This design was run with a modified .lib file in place of the original IHP SG13G2 PDK's. Gate delays, capacitances and power were changed (see the excerpt below), so these are not the results of the original IHP SG13G2. The PDK's .lef, .gds and wire RC files are unchanged.

==> config.mk <==
export PLATFORM = ihp-sg13g2
export DESIGN_NAME = cpu_trace_capture_flat
export DESIGN_NICKNAME = d
export VERILOG_FILES = /design/src/rtl/cpu_trace_capture_if.sv /design/src/rtl/cpu_trace_capture.sv /design/src/flat_wrapper.sv
export SDC_FILE = /design/constraint.sdc
export NUM_CORES = 2
export LEC_CHECK = 0
export BUFFER_PORTS_ARGS = -buffer_cell sg13g2_buf_2
export CAP_MARGIN = 25
export CORE_MARGIN = 22
export CORE_UTILIZATION = 55
export CTS_CLUSTER_DIAMETER = 50
export DETAILED_ROUTE_END_ITERATION = 10
export GPL_ROUTABILITY_DRIVEN = 0
export LIB_FILES = /design/modified/sg13g2_stdcell_typ_1p20V_25C.lib
export PLACE_DENSITY = 0.71
export SETUP_SLACK_MARGIN = 0.15
export SLEW_MARGIN = 0
export SYNTH_ARGS = -nofsm -noshare
export SYNTH_HDL_FRONTEND = slang
export SYNTH_SLANG_ARGS = --single-unit
==> constraint.sdc <==
create_clock -name clk -period 1.6 [get_ports clk]
set_input_delay 0.16 -clock clk [delete_from_list [all_inputs] [get_ports clk]]
set_output_delay 0.16 -clock clk [all_outputs]
set_load 0.05 [all_outputs]
==> src/rtl/cpu_trace_capture_if.sv <==
// Read-drain handshake of the CPU trace buffer.
interface cpu_trace_capture_if #(
  parameter int unsigned DW = 96
);
  logic          rd_en;
  logic [DW-1:0] rd_data;
  logic          rd_valid;
  logic          rd_last;

  modport master (output rd_en, input rd_data, input rd_valid, input rd_last);
  modport slave  (input rd_en, output rd_data, output rd_valid, output rd_last);
endinterface

==> src/rtl/cpu_trace_capture.sv <==
// Circular trace buffer for MultiCycle_CPU probes: arm, PC trigger, post-trigger
// window, then oldest-first drain over the read handshake.
module cpu_trace_capture #(
  parameter int unsigned ADDR_W  = 32,
  parameter int unsigned PROBE_W = 48,
  parameter int unsigned TS_W    = 16,
  parameter int unsigned DEPTH   = 16,
  localparam int unsigned AW     = $clog2(DEPTH),
  localparam int unsigned DW     = TS_W + ADDR_W + PROBE_W
) (
  input  logic                      clk,
  input  logic                      rst_n,
  input  logic [ADDR_W-1:0]         pc_i,
  input  logic [PROBE_W-1:0]        probe_i,
  input  logic                      sample_en,
  input  logic                      arm,
  input  logic [ADDR_W-1:0]         trig_pc,
  input  logic [AW-1:0]             post_len,
  cpu_trace_capture_if.slave        rd,
  output logic [1:0]                state_o,
  output logic [AW:0]               count_o
);

  localparam logic [1:0] S_IDLE  = 2'd0;
  localparam logic [1:0] S_ARMED = 2'd1;
  localparam logic [1:0] S_POST  = 2'd2;
  localparam logic [1:0] S_DONE  = 2'd3;
  localparam logic [AW:0] FULL   = (AW+1)'(DEPTH);

  logic [1:0]      state;
  logic [TS_W-1:0] ts;
  logic [DW-1:0]   mem [DEPTH];
  logic [AW-1:0]   wr_ptr, rd_ptr, post_cnt, wr_ptr_nx;
  logic [AW:0]     count, rd_idx, count_nx;
  logic [DW-1:0]   rd_data_q;
  logic            rd_valid_q, rd_last_q;
  logic            wr_en, trig_hit, enter_done, rd_go, rd_end;

  always_comb begin
    wr_en      = sample_en && ((state == S_ARMED && !arm) || state == S_POST);
    trig_hit   = state == S_ARMED && sample_en && !arm && pc_i == trig_pc;
    enter_done = (trig_hit && post_len == '0) ||
                 (state == S_POST && sample_en && post_cnt == AW'(1));
    wr_ptr_nx  = wr_ptr + 1'b1;
    count_nx   = (count == FULL) ? count : count + 1'b1;
    rd_go      = state == S_DONE && rd.rd_en && rd_idx != count;
    rd_end     = rd_go && (rd_idx + 1'b1 == count);
  end

  always_ff @(posedge clk) begin
    if (wr_en) mem[wr_ptr] <= {ts, pc_i, probe_i};
  end

  always_ff @(posedge clk or negedge rst_n) begin
    if (!rst_n) begin
      state      <= S_IDLE;
      ts         <= '0;
      wr_ptr     <= '0;
      rd_ptr     <= '0;
      post_cnt   <= '0;
      count      <= '0;
      rd_idx     <= '0;
      rd_data_q  <= '0;
      rd_valid_q <= 1'b0;
      rd_last_q  <= 1'b0;
    end else begin
      ts         <= ts + 1'b1;
      rd_valid_q <= 1'b0;
      rd_last_q  <= 1'b0;
      if (wr_en) begin
        wr_ptr <= wr_ptr_nx;
        count  <= count_nx;
      end
      // The oldest entry is located from the post-write pointer and count.
      if (enter_done) begin
        rd_ptr <= (count_nx == FULL) ? wr_ptr_nx : '0;
        rd_idx <= '0;
      end
      case (state)
        S_IDLE: begin
          if (arm) begin
            wr_ptr <= '0;
            count  <= '0;
            state  <= S_ARMED;
          end
        end
        S_ARMED: begin
          if (arm) begin
            wr_ptr <= '0;
            count  <= '0;
          end else if (trig_hit) begin
            post_cnt <= post_len;
            state    <= (post_len == '0) ? S_DONE : S_POST;
          end
        end
        S_POST: begin
          if (sample_en) begin
            post_cnt <= post_cnt - 1'b1;
            if (post_cnt == AW'(1)) state <= S_DONE;
          end
        end
        S_DONE: begin
          if (rd_go) begin
            rd_data_q  <= mem[rd_ptr];
            rd_valid_q <= 1'b1;
            rd_last_q  <= rd_end;
            rd_ptr     <= rd_ptr + 1'b1;
            rd_idx     <= rd_idx + 1'b1;
            if (rd_end) begin
              state <= S_IDLE;
              count <= '0;
            end
          end
        end
        default: state <= S_IDLE;
      endcase
    end
  end

  assign rd.rd_data  = rd_data_q;
  assign rd.rd_valid = rd_valid_q;
  assign rd.rd_last  = rd_last_q;
  assign state_o     = state;
  assign count_o     = count;

endmodule

==> src/flat_wrapper.sv <==
// flat-port wrapper written by rule: the top's interface ports become plain ports
module cpu_trace_capture_flat 
#(
  parameter int unsigned ADDR_W  = 32,
  parameter int unsigned PROBE_W = 48,
  parameter int unsigned TS_W    = 16,
  parameter int unsigned DEPTH   = 16,
  localparam int unsigned AW     = $clog2(DEPTH),
  localparam int unsigned DW     = TS_W + ADDR_W + PROBE_W
)
  (clk, rst_n, pc_i, probe_i, sample_en, arm, trig_pc, post_len, state_o, count_o, rd_rd_en, rd_rd_data, rd_rd_valid, rd_rd_last);
  cpu_trace_capture_if #(.DW(96)) rd_i ();
  input  logic clk;
  input  logic rst_n;
  input  logic [ADDR_W-1:0] pc_i;
  input  logic [PROBE_W-1:0] probe_i;
  input  logic sample_en;
  input  logic arm;
  input  logic [ADDR_W-1:0] trig_pc;
  input  logic [AW-1:0] post_len;
  output logic [1:0] state_o;
  output logic [AW:0] count_o;
  input wire logic [$bits(rd_i.rd_en)-1:0] rd_rd_en;
  output wire logic [$bits(rd_i.rd_data)-1:0] rd_rd_data;
  output wire logic [$bits(rd_i.rd_valid)-1:0] rd_rd_valid;
  output wire logic [$bits(rd_i.rd_last)-1:0] rd_rd_last;
  assign rd_i.rd_en = rd_rd_en;
  assign rd_rd_data = rd_i.rd_data;
  assign rd_rd_valid = rd_i.rd_valid;
  assign rd_rd_last = rd_i.rd_last;
  cpu_trace_capture #(.ADDR_W(ADDR_W), .PROBE_W(PROBE_W), .TS_W(TS_W), .DEPTH(DEPTH)) u_core (.clk(clk), .rst_n(rst_n), .pc_i(pc_i), .probe_i(probe_i), .sample_en(sample_en), .arm(arm), .trig_pc(trig_pc), .post_len(post_len), .rd(rd_i), .state_o(state_o), .count_o(count_o));
endmodule
==> ihp-sg13g2_excerpts/config.mk <==
# Some lines of ihp-sg13g2/config.mk
# The design's config.mk overrides what is set with ?=.
export DONT_USE_CELLS += \
sg13g2_lgcp_1 \
sg13g2_sighold \
sg13g2_slgcp_1 \
sg13g2_dfrbp_2
export CORE_MARGIN ?= 17.5
export PLACE_DENSITY ?= 0.65
export MIN_ROUTING_LAYER    ?= Metal2
export MAX_ROUTING_LAYER    ?= Metal5
==> ihp-sg13g2_excerpts/tech.lef <==
# Some lines of ihp-sg13g2/lef/sg13g2_tech.lef
LAYER Metal2
  TYPE ROUTING ;
  DIRECTION VERTICAL ;
  PITCH 0.48 ;
  WIDTH 0.20 ;
END Metal2
LAYER Metal3
  TYPE ROUTING ;
  DIRECTION HORIZONTAL ;
  PITCH 0.42 ;
  WIDTH 0.20 ;
END Metal3
LAYER Metal4
  TYPE ROUTING ;
  DIRECTION VERTICAL ;
  PITCH 0.48 ;
  WIDTH 0.20 ;
END Metal4
LAYER Metal5
  TYPE ROUTING ;
  DIRECTION HORIZONTAL ;
  PITCH 0.42 ;
  WIDTH 0.20 ;
END Metal5
# Some lines of ihp-sg13g2/lef/sg13g2_stdcell.lef
SITE CoreSite
  CLASS CORE ;
  SIZE 0.48 BY 3.78 ;
END CoreSite
==> ihp-sg13g2_excerpts/setRC.tcl <==
# Some lines of ihp-sg13g2/setRC.tcl
# kohm/um and pF/um, for estimates until the routed wires are extracted.
set_layer_rc -layer Metal2 -resistance 2.53519E-03 -capacitance 1.69121E-04
set_layer_rc -layer Metal3 -resistance 1.54329E-03 -capacitance 1.82832E-04
set_layer_rc -layer Metal4 -resistance 6.31424E-04 -capacitance 1.66454E-04
set_layer_rc -layer Metal5 -resistance 6.84051E-04 -capacitance 8.57431E-05
set_wire_rc -signal -resistance 2.07259E-03 -capacitance 1.73072E-04
set_wire_rc -clock -resistance 2.48603E-03 -capacitance 1.44812E-04
==> ihp-sg13g2_excerpts/modified/cells.lib <==
/* modified .lib: these are not the original PDK's values */
/* An excerpt, not the whole library; the values are the modified ones that the flow read. It holds,
   for a selection of cell families, the type with the most instances after synthesis. It also
   covers part of the worst setup path after layout. Delay tables are given for some arcs of that
   path, cut to the rows and columns near its slews and loads. Of an arc's conditions, only those
   that set its delay on the path are kept. Further tables are examples, with their first few index
   points only. Other cells, attributes and tables are omitted. */
/* /design/modified/sg13g2_stdcell_typ_1p20V_25C.lib (modified) */
library (sg13g2_stdcell_typ_1p20V_25C) {
  delay_model : table_lookup;
  capacitive_load_unit (1,pf);
  leakage_power_unit : "1pW";
  time_unit : "1ns";
  voltage_unit : "1V";
  nom_voltage : 1.2;
  power_lut_template (POWER_7x7ds1) {
    variable_1 : input_transition_time;
    variable_2 : total_output_net_capacitance;
  }
  lu_table_template (TIMING_DELAY_7x7ds1) {
    variable_1 : input_net_transition;
    variable_2 : total_output_net_capacitance;
  }
  power_lut_template (passive_POWER_7x1ds1) {
    variable_1 : input_transition_time;
  }
  cell (sg13g2_a21oi_1) {
    area : 9.072;
    cell_leakage_power : 140.807;
    pin (Y) {
      direction : "output";
      function : "!((A1*A2)+B1)";
    }
    pin (A1) {
      direction : "input";
      capacitance : 0.00280295;
    }
    pin (A2) {
      direction : "input";
      capacitance : 0.00283603;
    }
    pin (B1) {
      direction : "input";
      capacitance : 0.00267681;
    }
  }
  cell (sg13g2_a221oi_1) {
    area : 14.5152;
    pin (Y) {
      direction : "output";
      function : "!((A1*A2)+(B1*B2)+C1)";
      timing () {
        related_pin : "B1";
        timing_sense : negative_unate;
        timing_type : combinational;
        when : "(A1 * !A2 * B2 * !C1)";
        cell_rise (TIMING_DELAY_7x7ds1) {
          index_1 ("0.0186, 0.0966, 0.174");
          index_2 ("0.001, 0.0234");
          values ( \
            "0.0677593, 0.210325", \
            "0.0866945, 0.231425", \
            "0.100526, 0.249861" \
          );
        }
      }
    }
    pin (A1) {
      direction : "input";
      capacitance : 0.00275889;
    }
    pin (A2) {
      direction : "input";
      capacitance : 0.0027923;
    }
    pin (B1) {
      direction : "input";
      capacitance : 0.00271981;
    }
    pin (B2) {
      direction : "input";
      capacitance : 0.00280915;
    }
    pin (C1) {
      direction : "input";
      capacitance : 0.00265599;
    }
  }
  cell (sg13g2_and2_1) {
    area : 9.072;
    cell_leakage_power : 235.313;
    pin (X) {
      direction : "output";
      function : "(A*B)";
      timing () {
        related_pin : "A";
        timing_sense : positive_unate;
        timing_type : combinational;
        cell_rise (TIMING_DELAY_7x7ds1) {
          index_1 ("0.0186, 0.0966");
          index_2 ("0.001, 0.0234, 0.039");
          values ( \
            "0.0550269, 0.112118, 0.148392", \
            "0.0817444, 0.139643, 0.175854" \
          );
        }
      }
    }
    pin (A) {
      direction : "input";
      capacitance : 0.00211032;
    }
    pin (B) {
      direction : "input";
      capacitance : 0.00210498;
    }
  }
  cell (sg13g2_buf_1) {
    area : 7.2576;
    cell_leakage_power : 217.324;
    pin (X) {
      direction : "output";
      function : "A";
      timing () {
        related_pin : "A";
        timing_sense : positive_unate;
        timing_type : combinational;
        cell_rise (TIMING_DELAY_7x7ds1) {
          index_1 ("0.0966, 0.174, 0.3294");
          index_2 ("0.001, 0.0234");
          values ( \
            "0.061401, 0.110429", \
            "0.0768031, 0.126376", \
            "0.0983519, 0.150001" \
          );
        }
      }
      internal_power () {
        related_pin : "A";
        rise_power (POWER_7x7ds1) {
          index_1 ("0.0186, 0.0966, 0.174");
          index_2 ("0.001, 0.0234");
          values ( \
            "0.00634301, 0.00679811", \
            "0.00604179, 0.00641481", \
            "0.00608395, 0.0063576" \
          );
        }
      }
    }
    pin (A) {
      direction : "input";
      capacitance : 0.00242183;
    }
  }
  cell (sg13g2_dfrbpq_1) {
    area : 48.9888;
    cell_leakage_power : 740.248;
    pin (Q) {
      direction : "output";
      function : "IQ";
      timing () {
        related_pin : "CLK";
        timing_sense : non_unate;
        timing_type : rising_edge;
        cell_rise (TIMING_DELAY_7x7ds1) {
          index_1 ("0.0186, 0.0966");
          index_2 ("0.001, 0.0234");
          values ( \
            "0.114108, 0.161736", \
            "0.141535, 0.189582" \
          );
        }
      }
    }
    pin (CLK) {
      direction : "input";
      capacitance : 0.00310204;
      internal_power () {
        rise_power (passive_POWER_7x1ds1) {
          index_1 ("0.0186, 0.0966");
          values ( \
            "0.00894791, 0.00863501" \
          );
        }
      }
    }
    pin (D) {
      direction : "input";
      capacitance : 0.00158997;
    }
    pin (RESET_B) {
      direction : "input";
      capacitance : 0.00569706;
    }
    ff (IQ,IQN) {
      clear : "RESET_B'";
      clocked_on : "CLK";
      next_state : "D";
    }
  }
  cell (sg13g2_inv_1) {
    area : 5.4432;
    cell_leakage_power : 77.4939;
    pin (Y) {
      direction : "output";
      function : "!(A)";
      timing () {
        related_pin : "A";
        timing_sense : negative_unate;
        timing_type : combinational;
        cell_rise (TIMING_DELAY_7x7ds1) {
          index_1 ("0.0186, 0.0966");
          index_2 ("0.001, 0.0234");
          values ( \
            "0.0131614, 0.054334", \
            "0.0254934, 0.0815226" \
          );
        }
      }
    }
    pin (A) {
      direction : "input";
      capacitance : 0.00229396;
    }
  }
  cell (sg13g2_mux2_1) {
    area : 18.144;
    cell_leakage_power : 539.482;
    pin (X) {
      direction : "output";
      function : "(!S*A0)+(S*A1)";
      timing () {
        related_pin : "S";
        timing_sense : negative_unate;
        timing_type : combinational;
        when : "(A0 * !A1)";
        cell_fall (TIMING_DELAY_7x7ds1) {
          index_1 ("0.0186, 0.0966");
          index_2 ("0.001, 0.0234");
          values ( \
            "0.103955, 0.153513", \
            "0.128994, 0.178498" \
          );
        }
      }
      internal_power () {
        related_pin : "S";
        rise_power (POWER_7x7ds1) {
          index_1 ("0.0186, 0.0966, 0.174");
          index_2 ("0.001, 0.0234, 0.039");
          values ( \
            "0.00825986, 0.00860621, 0.00863123", \
            "0.00817674, 0.00850552, 0.00855867", \
            "0.00814835, 0.0084127, 0.00846876" \
          );
        }
      }
    }
    pin (A0) {
      direction : "input";
      capacitance : 0.00316983;
    }
    pin (A1) {
      direction : "input";
      capacitance : 0.00328846;
    }
    pin (S) {
      direction : "input";
      capacitance : 0.00575735;
    }
  }
  cell (sg13g2_nand2_1) {
    area : 7.2576;
    cell_leakage_power : 129.181;
    pin (Y) {
      direction : "output";
      function : "!(A*B)";
    }
    pin (A) {
      direction : "input";
      capacitance : 0.00230874;
    }
    pin (B) {
      direction : "input";
      capacitance : 0.0023825;
    }
  }
  cell (sg13g2_nand4_1) {
    area : 10.8864;
    pin (Y) {
      direction : "output";
      function : "!(A*B*C*D)";
      timing () {
        related_pin : "C";
        timing_sense : negative_unate;
        timing_type : combinational;
        cell_fall (TIMING_DELAY_7x7ds1) {
          index_1 ("0.0186, 0.0966");
          index_2 ("0.001, 0.0234");
          values ( \
            "0.0562247, 0.182551", \
            "0.0744364, 0.203842" \
          );
        }
      }
    }
    pin (A) {
      direction : "input";
      capacitance : 0.00229682;
    }
    pin (B) {
      direction : "input";
      capacitance : 0.00240827;
    }
    pin (C) {
      direction : "input";
      capacitance : 0.00242326;
    }
    pin (D) {
      direction : "input";
      capacitance : 0.00239947;
    }
  }
  cell (sg13g2_nor2_1) {
    area : 7.2576;
    cell_leakage_power : 133.507;
    pin (Y) {
      direction : "output";
      function : "!(A+B)";
    }
    pin (A) {
      direction : "input";
      capacitance : 0.00322312;
    }
    pin (B) {
      direction : "input";
      capacitance : 0.0030942;
    }
  }
  cell (sg13g2_nor3_1) {
    area : 9.072;
    pin (Y) {
      direction : "output";
      function : "!(A+B+C)";
      timing () {
        related_pin : "A";
        timing_sense : negative_unate;
        timing_type : combinational;
        cell_rise (TIMING_DELAY_7x7ds1) {
          index_1 ("0.0966, 0.174");
          index_2 ("0.001, 0.0234");
          values ( \
            "0.124855, 0.36964", \
            "0.143803, 0.396113" \
          );
        }
      }
    }
    pin (A) {
      direction : "input";
      capacitance : 0.00319164;
    }
    pin (B) {
      direction : "input";
      capacitance : 0.0032036;
    }
    pin (C) {
      direction : "input";
      capacitance : 0.00307269;
    }
  }
  cell (sg13g2_o21ai_1) {
    area : 9.072;
    cell_leakage_power : 189.96;
    pin (Y) {
      direction : "output";
      function : "!((A1+A2)*B1)";
      timing () {
        related_pin : "A1";
        timing_sense : negative_unate;
        timing_type : combinational;
        cell_rise (TIMING_DELAY_7x7ds1) {
          index_1 ("0.0186, 0.0966, 0.174");
          index_2 ("0.001, 0.0234, 0.039");
          values ( \
            "0.0634994, 0.212446, 0.314435", \
            "0.0905809, 0.24323, 0.345488", \
            "0.10819, 0.269577, 0.372209" \
          );
        }
      }
    }
    pin (A1) {
      direction : "input";
      capacitance : 0.00269724;
    }
    pin (A2) {
      direction : "input";
      capacitance : 0.00267248;
    }
    pin (B1) {
      direction : "input";
      capacitance : 0.0025677;
    }
  }
  cell (sg13g2_or2_1) {
    area : 9.072;
    cell_leakage_power : 212.556;
    pin (X) {
      direction : "output";
      function : "(A+B)";
      timing () {
        related_pin : "A";
        timing_sense : positive_unate;
        timing_type : combinational;
        cell_rise (TIMING_DELAY_7x7ds1) {
          index_1 ("0.0186, 0.0966, 0.174");
          index_2 ("0.001, 0.0234, 0.039");
          values ( \
            "0.0417114, 0.0905323, 0.122673", \
            "0.0692125, 0.118421, 0.1506", \
            "0.0869478, 0.136799, 0.168949" \
          );
        }
      }
    }
    pin (A) {
      direction : "input";
      capacitance : 0.00254281;
    }
    pin (B) {
      direction : "input";
      capacitance : 0.00236603;
    }
  }
  cell (sg13g2_tiehi) {
    area : 7.2576;
    cell_leakage_power : 137.617;
    pin (L_HI) {
      direction : "output";
      function : "1";
    }
  }
  cell (sg13g2_xor2_1) {
    area : 14.5152;
    cell_leakage_power : 266.136;
    pin (X) {
      direction : "output";
      function : "(A^B)";
      timing () {
        related_pin : "A";
        timing_sense : non_unate;
        timing_type : combinational;
        cell_fall (TIMING_DELAY_7x7ds1) {
          index_1 ("0.0186, 0.0966");
          index_2 ("0.001, 0.0234, 0.039");
          values ( \
            "0.0349588, 0.109774, 0.160407", \
            "0.0579106, 0.139325, 0.19029" \
          );
        }
      }
    }
    pin (A) {
      direction : "input";
      capacitance : 0.00574527;
    }
    pin (B) {
      direction : "input";
      capacitance : 0.00513561;
    }
  }
}
The following results are with the modified .lib, not the original.
# After elaboration in Yosys (flattened, before gate mapping)

Memories as Yosys holds them, arrays and structs flattened. A register that Yosys moved wholly into a read port is not among the register bits.
Cells that the tools add are included.

$add $sub $neg: 6
Eq/ne operators: 16
Muxes and demuxes: 35
Reductions and logical operators: 22

Operator list:

| operator                                                                 | count |
|---|---|
| 4-bit 2-to-1 mux                                                         | 10 |
| 5-bit 2-to-1 mux                                                         | 8 |
| 32-bit == test                                                           | 1 |
| 16-bit by 1-bit adder with 16-bit output (second input constant)         | 1 |
| 2-bit 2-to-1 mux                                                         | 7 |
| 1-bit logical AND                                                        | 11 |
| 5-bit by 1-bit adder with 5-bit output (second input constant)           | 2 |
| 5-bit == test (second input constant)                                    | 2 |
| 5-bit one-hot mux with 2 select lines                                    | 1 |
| 4-bit by 1-bit adder with 4-bit output (second input constant)           | 2 |
| 2-bit inequality test (second input constant)                            | 4 |
| 2-bit one-hot mux with 4 select lines                                    | 1 |
| 4-bit one-hot mux with 2 select lines                                    | 1 |
| 1-bit 2-to-1 mux                                                         | 7 |
| 7-bit AND reduction                                                      | 1 |
| 2-bit by 1-bit inequality test with 1-bit output (second input constant) | 3 |
| 5-bit == test                                                            | 1 |
| 5-bit inequality test                                                    | 1 |
| 2-bit == test (second input constant)                                    | 2 |
| 4-bit by 1-bit == test with 1-bit output (second input constant)         | 1 |
| 4-bit logical NOT                                                        | 1 |
| 4-bit AND reduction                                                      | 1 |
| 4-bit by 1-bit subtractor with 4-bit output (second input constant)      | 1 |
| 2-bit by 1-bit == test with 1-bit output (second input constant)         | 1 |
| other kinds (6)                                                          | 8 |

Register bits after elaboration: 42
Bits in writable memories: 1536
Bits of input ports: 121
Output and inout bits: 105
Word-level logic and storage cells: 89
Memories: 1

Memory list:

| memory     | depth | bits a word | rd ports | clocked after memory_dff | write ports | RTL line                | source |
|---|---|---|---|---|---|---|---|
| u_core.mem | 16    | 96          | 1        | 1                        | 1           | cpu_trace_capture.sv:32 | `logic [DW-1:0] mem [DEPTH];` |

# Longest topological paths before layout

Depth in word-level cells: 9
Mapped depth: 12
Gate-level depth less buffers: 7

# Least setup slack after synthesis

No wires, ideal clock.

Path kind: register to register
Start: reg u_core.state[0] (netlist: u_core.state_o[0])
End: mem u_core.mem[2][67]
Library setup time: 0.087 ns
Data arrival time: 1.158 ns
Data required time: 1.513 ns
Path slack: 0.355 ns
Stages on the path, launching flop included: 13
Buffers on the path: 6
Clock period less this slack: 1.245 ns
Path through: dfrbpq_1 buf_4 nand2b_2 o21ai_1 and2_1 buf_8 nand3_1 buf_4 nor3_2 buf_4 buf_16 buf_16 mux2_1

Longest elaborated chain between the ends: 6
Elaborated cells between the ends (all ways): 7
Those cells by class: eq/ne: 2; mux: 2; reduce/logical: 3

Ends and longest elaborated chain:

| what                                     | RTL line                | source |
|---|---|---|
| start, declared                          | cpu_trace_capture.sv:30 | `logic [1:0] state;` |
| start signal, assigned                   | cpu_trace_capture.sv:93 | `state <= (post_len == '0) ? S_DONE : S_POST;` |
| 2-bit by 1-bit == test with 1-bit output | cpu_trace_capture.sv:40 | `wr_en = sample_en && ((state == S_ARMED && !arm) \|\| state == S_POST);` |
| 1-bit logical AND                        | cpu_trace_capture.sv:40 |  |
| 1-bit logical OR *                       | cpu_trace_capture.sv:40 |  |
| 1-bit logical AND *                      | cpu_trace_capture.sv:40 |  |
| 1-bit 2-to-1 mux *                       | cpu_trace_capture.sv:51 | `if (wr_en) mem[wr_ptr] <= {ts, pc_i, probe_i};` |
| 1-bit 2-to-1 mux (not written as such) * | cpu_trace_capture.sv:51 |  |
| end, declared                            | cpu_trace_capture.sv:32 |  |

Every way passes the cells marked *; elsewhere a longest branch is shown, timed or not.

# Final worst setup path

Start: in pc_i[4]
End: reg u_core.post_cnt[0]

Longest elaborated chain between the ends: 4

Ends and longest elaborated chain:

| what                                                       | RTL line                | source |
|---|---|---|
| start, declared                                            | flat_wrapper.sv:15      | `input logic [ADDR_W-1:0] pc_i;` |
| 32-bit == test                                             | cpu_trace_capture.sv:41 | `trig_hit = state == S_ARMED && sample_en && !arm && pc_i == trig_pc;` |
| 1-bit logical AND                                          | cpu_trace_capture.sv:41 |  |
| 2-bit by 1-bit inequality test with 1-bit output (no line) | --                      |  |
| 4-bit AND reduction (no line)                              | --                      |  |
| end signal, assigned                                       | cpu_trace_capture.sv:92 | `post_cnt <= post_len;` |
| end signal, assigned                                       | cpu_trace_capture.sv:98 | `post_cnt <= post_cnt - 1'b1;` |
| end, declared                                              | cpu_trace_capture.sv:33 | `logic [AW-1:0] wr_ptr, rd_ptr, post_cnt, wr_ptr_nx;` |

No other way between the ends.
A chain may end at the register's enable or synchronous reset.

# Cells and area after synthesis, for the excerpt's cell types

Cells by type:

| cell                          | count | area of all instances (um^2) |
|---|---|---|
| dfrbpq_1                      | 1674  | 82007.3 |
| mux2_1                        | 1671  | 30318.6 |
| buf_1                         | 267   | 1937.8 |
| o21ai_1                       | 45    | 408.2 |
| xor2_1                        | 40    | 580.6 |
| nand2_1                       | 37    | 268.5 |
| nor2_1                        | 35    | 254.0 |
| a21oi_1                       | 31    | 281.2 |
| inv_1                         | 27    | 147.0 |
| or2_1                         | 17    | 154.2 |
| a221oi_1                      | 16    | 232.2 |
| nor3_1                        | 14    | 127.0 |
| and2_1                        | 8     | 72.6 |
| nand4_1                       | 7     | 76.2 |
| tiehi                         | 1     | 7.3 |
| types not in the excerpt (22) | 842   | 23033.3 |
| total                         | 4732  | 139906.0 |

# Slew, load and delay along the final worst setup path

Loads are pin plus wire capacitance. Wire resistance can move a delay away from a plain table lookup.

Path kind: input to register
Input arrival: 0.1600 ns

Arcs:

| cell          | timing arc | edges      | input wire delay (ns) | input slew (ns) | fanout | output load (pF) | arc delay (ns) |
|---|---|---|---|---|---|---|---|
| dlygate4sd3_1 | A->X       | rise->rise | 0.0000                | 0.0001          | 1      | 0.0038           | 0.2554 |
| buf_2         | A->X       | rise->rise | 0.0000                | 0.0277          | 6      | 0.0516           | 0.1002 |
| xor2_1        | A->X       | rise->fall | 0.0010                | 0.0828          | 1      | 0.0263           | 0.1430 |
| nor4_1        | B->Y       | fall->rise | 0.0012                | 0.1306          | 1      | 0.0043           | 0.2232 |
| buf_1         | A->X       | rise->rise | 0.0000                | 0.1750          | 1      | 0.0057           | 0.0873 |
| nand4_1       | C->Y       | rise->fall | 0.0001                | 0.0280          | 2      | 0.0113           | 0.1168 |
| nor3_1        | A->Y       | fall->rise | 0.0001                | 0.1204          | 1      | 0.0047           | 0.1717 |
| buf_2         | A->X       | rise->rise | 0.0000                | 0.1262          | 7      | 0.0383           | 0.1189 |
| mux2_1        | S->X       | rise->fall | 0.0005                | 0.0654          | 1      | 0.0050           | 0.1278 |
| a221oi_1      | B1->Y      | fall->rise | 0.0000                | 0.0299          | 1      | 0.0043           | 0.0917 |

Data arrival time: 1.5990 ns
Data required time: 1.8154 ns
Path slack: 0.2164 ns

The following results are with the modified .lib, not the original.
==> reports/qor.csv <==
metric,value,unit
status,"finished, violations left",
failing checks,max-fanout violations,
Initial DRC Count,1674,
wire length per cell,35.5,microns
DRC,0,
clk root buf,buf_16,
"flops & latches, synth",1674,
"Hold Vio Cnt, Final",0,
Leakage,14200,nW
first-pass GRT wire length,387000,microns
via count,43300,
syn_area_per_cell,29.6,sq um
IO Port Bufs,225,
setup ws final,216,ps
CTS tree,built,
CP Data Required Time,1820,ps
Metal2 WL,135000,microns
hpwl dp,193000,microns
die height,548,microns
final net count,7298,
maxcap violations,0,
Synth Warn #,1,
Setup CP Type,primary input to register,
CP Launch Type,primary input,
Non-Filler Instances,7304,
Via density,5.92,
Max-slew headroom,83.2,%
ratio of cells with drive above 1 in the final layout,14.3,%
global-route usage over all layers,10.9,%
Tcrit/Tclk final,86.5,%
Syn Std Cell Area,140000,sq um
grt ovf,0,
largest net degree at the start of global routing,17,
Num CTS Buffers,331,
max-fanout violation count,1,
CTS H-tree lvls,6,
Die W,548,microns
Metal3 WL,123000,microns
final wirelength,259000,microns
Placed Cells,6753,
pwr/cell area,611,nW/um^2
"Area growth, synth to finish",23.4,%
critical path endpoint category,register,
number of placement rows,133,
diode count,0,
Skew-Pair Late Insertion Delay,320,ps
Tmin final,1380,ps
worst vdd ir,26900,uV
tap cells,0,
setup repair after global routing missed its margin,true,
Crit Path Max Fanout,7,
Core Region,253000,sq um
final setup fails,0,
worst slew pin tran,421,ps
"Clk pin slew, worst setup/hold paths",20,ps
ys flop type,dfrbpq_1,
sequential element share of the synthesized area,58.6,%
Min-Delay Path Class,primary input to register,
register-to-register path setup slack,220,ps
Num Clock Sinks,1674,
initial antenna violation count,4,
FMAX,0.723,GHz
max-slew violations,0,
Pre-Repair DR Iteration Count,5,
post-synth cell types,37,
Post-Synthesis Cells,4732,
Worst Skew,10.4,ps
CP arrival,1600,ps
Routed Antenna Nets,0,
CTS Buffer Depth,4,
Fill cells,10300,
number of global-route vias before repair,48400,
DIE AREA,301000,sq um
routed length on Metal4,1700,microns
starting density of the core,55.2,%
Place WS,-1.87,ps
IO Count,226,
metal layers:
layer	GRT usage (%)	share of wire, %	up-vias
Metal3	19.0	47	308
Metal4	0.0287	0.66	4
Metal5	0	0.0085	-
Metal2	25.3	52	20200
Metal1	-	-	22700
kinds of logic after synthesis:
family          synth area share (%)
flops                           58.6
buf+inv                         4.93
simple gates                    1.33
other cells                  0.00519
compound gates                 0.885
xor+xnor                       0.664
mux                             33.6
power by group:
part | switching, mW | internal, mW
sequential | 0.938 | 48.5
combinational | 1.57 | 1.74
clock | 15.4 | 37.3
worst paths after layout:
| kind | startpoint | end | cells after the start |
|---|---|---|---|
| setup / recovery | pc_i[4] | u_core.post_cnt[0] | 10 |
| hold / removal | probe_i[23] | u_core.mem[15][23] | 3 |
| setup reg to reg | u_core.state_o[1] | u_core.mem[2][39] | 12 |
| hold reg to reg | u_core.ts[1] | u_core.ts[1] | 1 |
| max in group asynchronous | rst_n | u_core.ts[12] | 4 |
| min in group asynchronous | rst_n | u_core.rd.rd_data[22] | 1 |
repair_timing:
action / 4_1_cts / 5_1_grt
gates resized for setup: 5 / 32
hold buffers: 82 / 0
setup buffers: 3 / 6
endpoints found under the hold margin: 353 / 0
pin swaps: 2 / 6
endpoints found under the setup margin: 480 / 613
cells in the mapped netlist (18+ instances only):
| master | instances | area (sq um) |
|---|---|---|
| a21oi_1 | 31 | 281 |
| nor2_1 | 35 | 254 |
| buf_8 | 79 | 1860 |
| dfrbpq_1 | 1674 | 82000 |
| buf_16 | 18 | 816 |
| mux2_1 | 1671 | 30300 |
| o21ai_1 | 45 | 408 |
| xor2_1 | 40 | 581 |
| buf_4 | 97 | 1410 |
| mux4_1 | 437 | 16700 |
| nand2_1 | 37 | 269 |
| xnor2_1 | 24 | 348 |
| nand2b_1 | 24 | 218 |
| inv_1 | 27 | 147 |
| buf_2 | 79 | 717 |
| buf_1 | 267 | 1940 |
placed cells by master (no fill, tap or decap), types with 2 or more instances in the layout:
cell type | synthesis | final
a21o_1 | 13 | 13
a21oi_1 | 31 | 31
a221oi_1 | 16 | 16
a22oi_1 | 14 | 14
and2_1 | 8 | 7
and4_1 | 4 | 4
buf_1 | 267 | 478
buf_16 | 18 | 339
buf_2 | 79 | 465
buf_4 | 97 | 76
buf_8 | 79 | 105
dfrbpq_1 | 1674 | 1672
dfrbpq_2 | 0 | 2
dlygate4sd3_1 | 0 | 82
inv_1 | 27 | 26
inv_2 | 1 | 27
inv_8 | 0 | 6
mux2_1 | 1671 | 1671
mux4_1 | 437 | 437
nand2_1 | 37 | 36
nand2b_1 | 24 | 24
nand3_1 | 14 | 14
nand3b_1 | 2 | 2
nand4_1 | 7 | 7
nor2_1 | 35 | 34
nor2_2 | 6 | 7
nor2b_1 | 6 | 6
nor2b_2 | 2 | 2
nor3_1 | 14 | 14
nor3_2 | 3 | 3
nor4_1 | 8 | 6
nor4_2 | 6 | 8
o21ai_1 | 45 | 45
or2_1 | 17 | 16
or3_1 | 3 | 3
tiehi | 1 | 1536
xnor2_1 | 24 | 24
xor2_1 | 40 | 40
registers in the layout (all words and copies together), names as in the netlist:
register / count
u_core.state_o: 2
u_core.wr_ptr: 4
u_core.rd.rd_valid: 1
u_core.ts: 16
u_core.rd.rd_last: 1
u_core.mem: 1536
u_core.rd.rd_data: 96
u_core.rd_ptr: 4
u_core.count_o: 5
u_core.rd_idx: 5
u_core.post_cnt: 4
layout make-up:
class                           count  area [sq um]  area share [%]
Timing Repair Buffer             1117         11100            6.45
Sequential cell                  1674         82000            47.5
Inverter                           28           160          0.0925
Clock buffer                      428         16900            9.76
Tie cell                         1536         11100            6.46
Clock inverter                     32           298           0.172
Multi-Input combinational cell   2489         51000            29.6
metrics by stage:
| step | area (sq um) | hold slack, ps | TNS (ps) | power (mW) | util [%] |
|---|---|---|---|---|---|
| final | 173000 | 117 | 0 | 106 | 68.1 |
| after detailed placement | 154000 | 203 | -3.47 | 52.8 | 60.7 |
| after global placement | 154000 | 198 | -10.0 | 52.6 | 60.7 |
| after floorplan | 151000 | 212 | 0 | 51.8 | - |
| after CTS | 172000 | 7.00 | 0 | 106 | 68.0 |
| after global routing | 173000 | 25.0 | 0 | 108 | 68.1 |
worst max-delay path: stages:
cell and delay, ps:
dlygate4sd3_1 260, buf_2 100, xor2_1 140, nor4_1 220, buf_1 90, nand4_1 120, nor3_1 170, buf_2 120
mux2_1 130, a221oi_1 90
No activity file was read; power rests on OpenSTA's default activity.
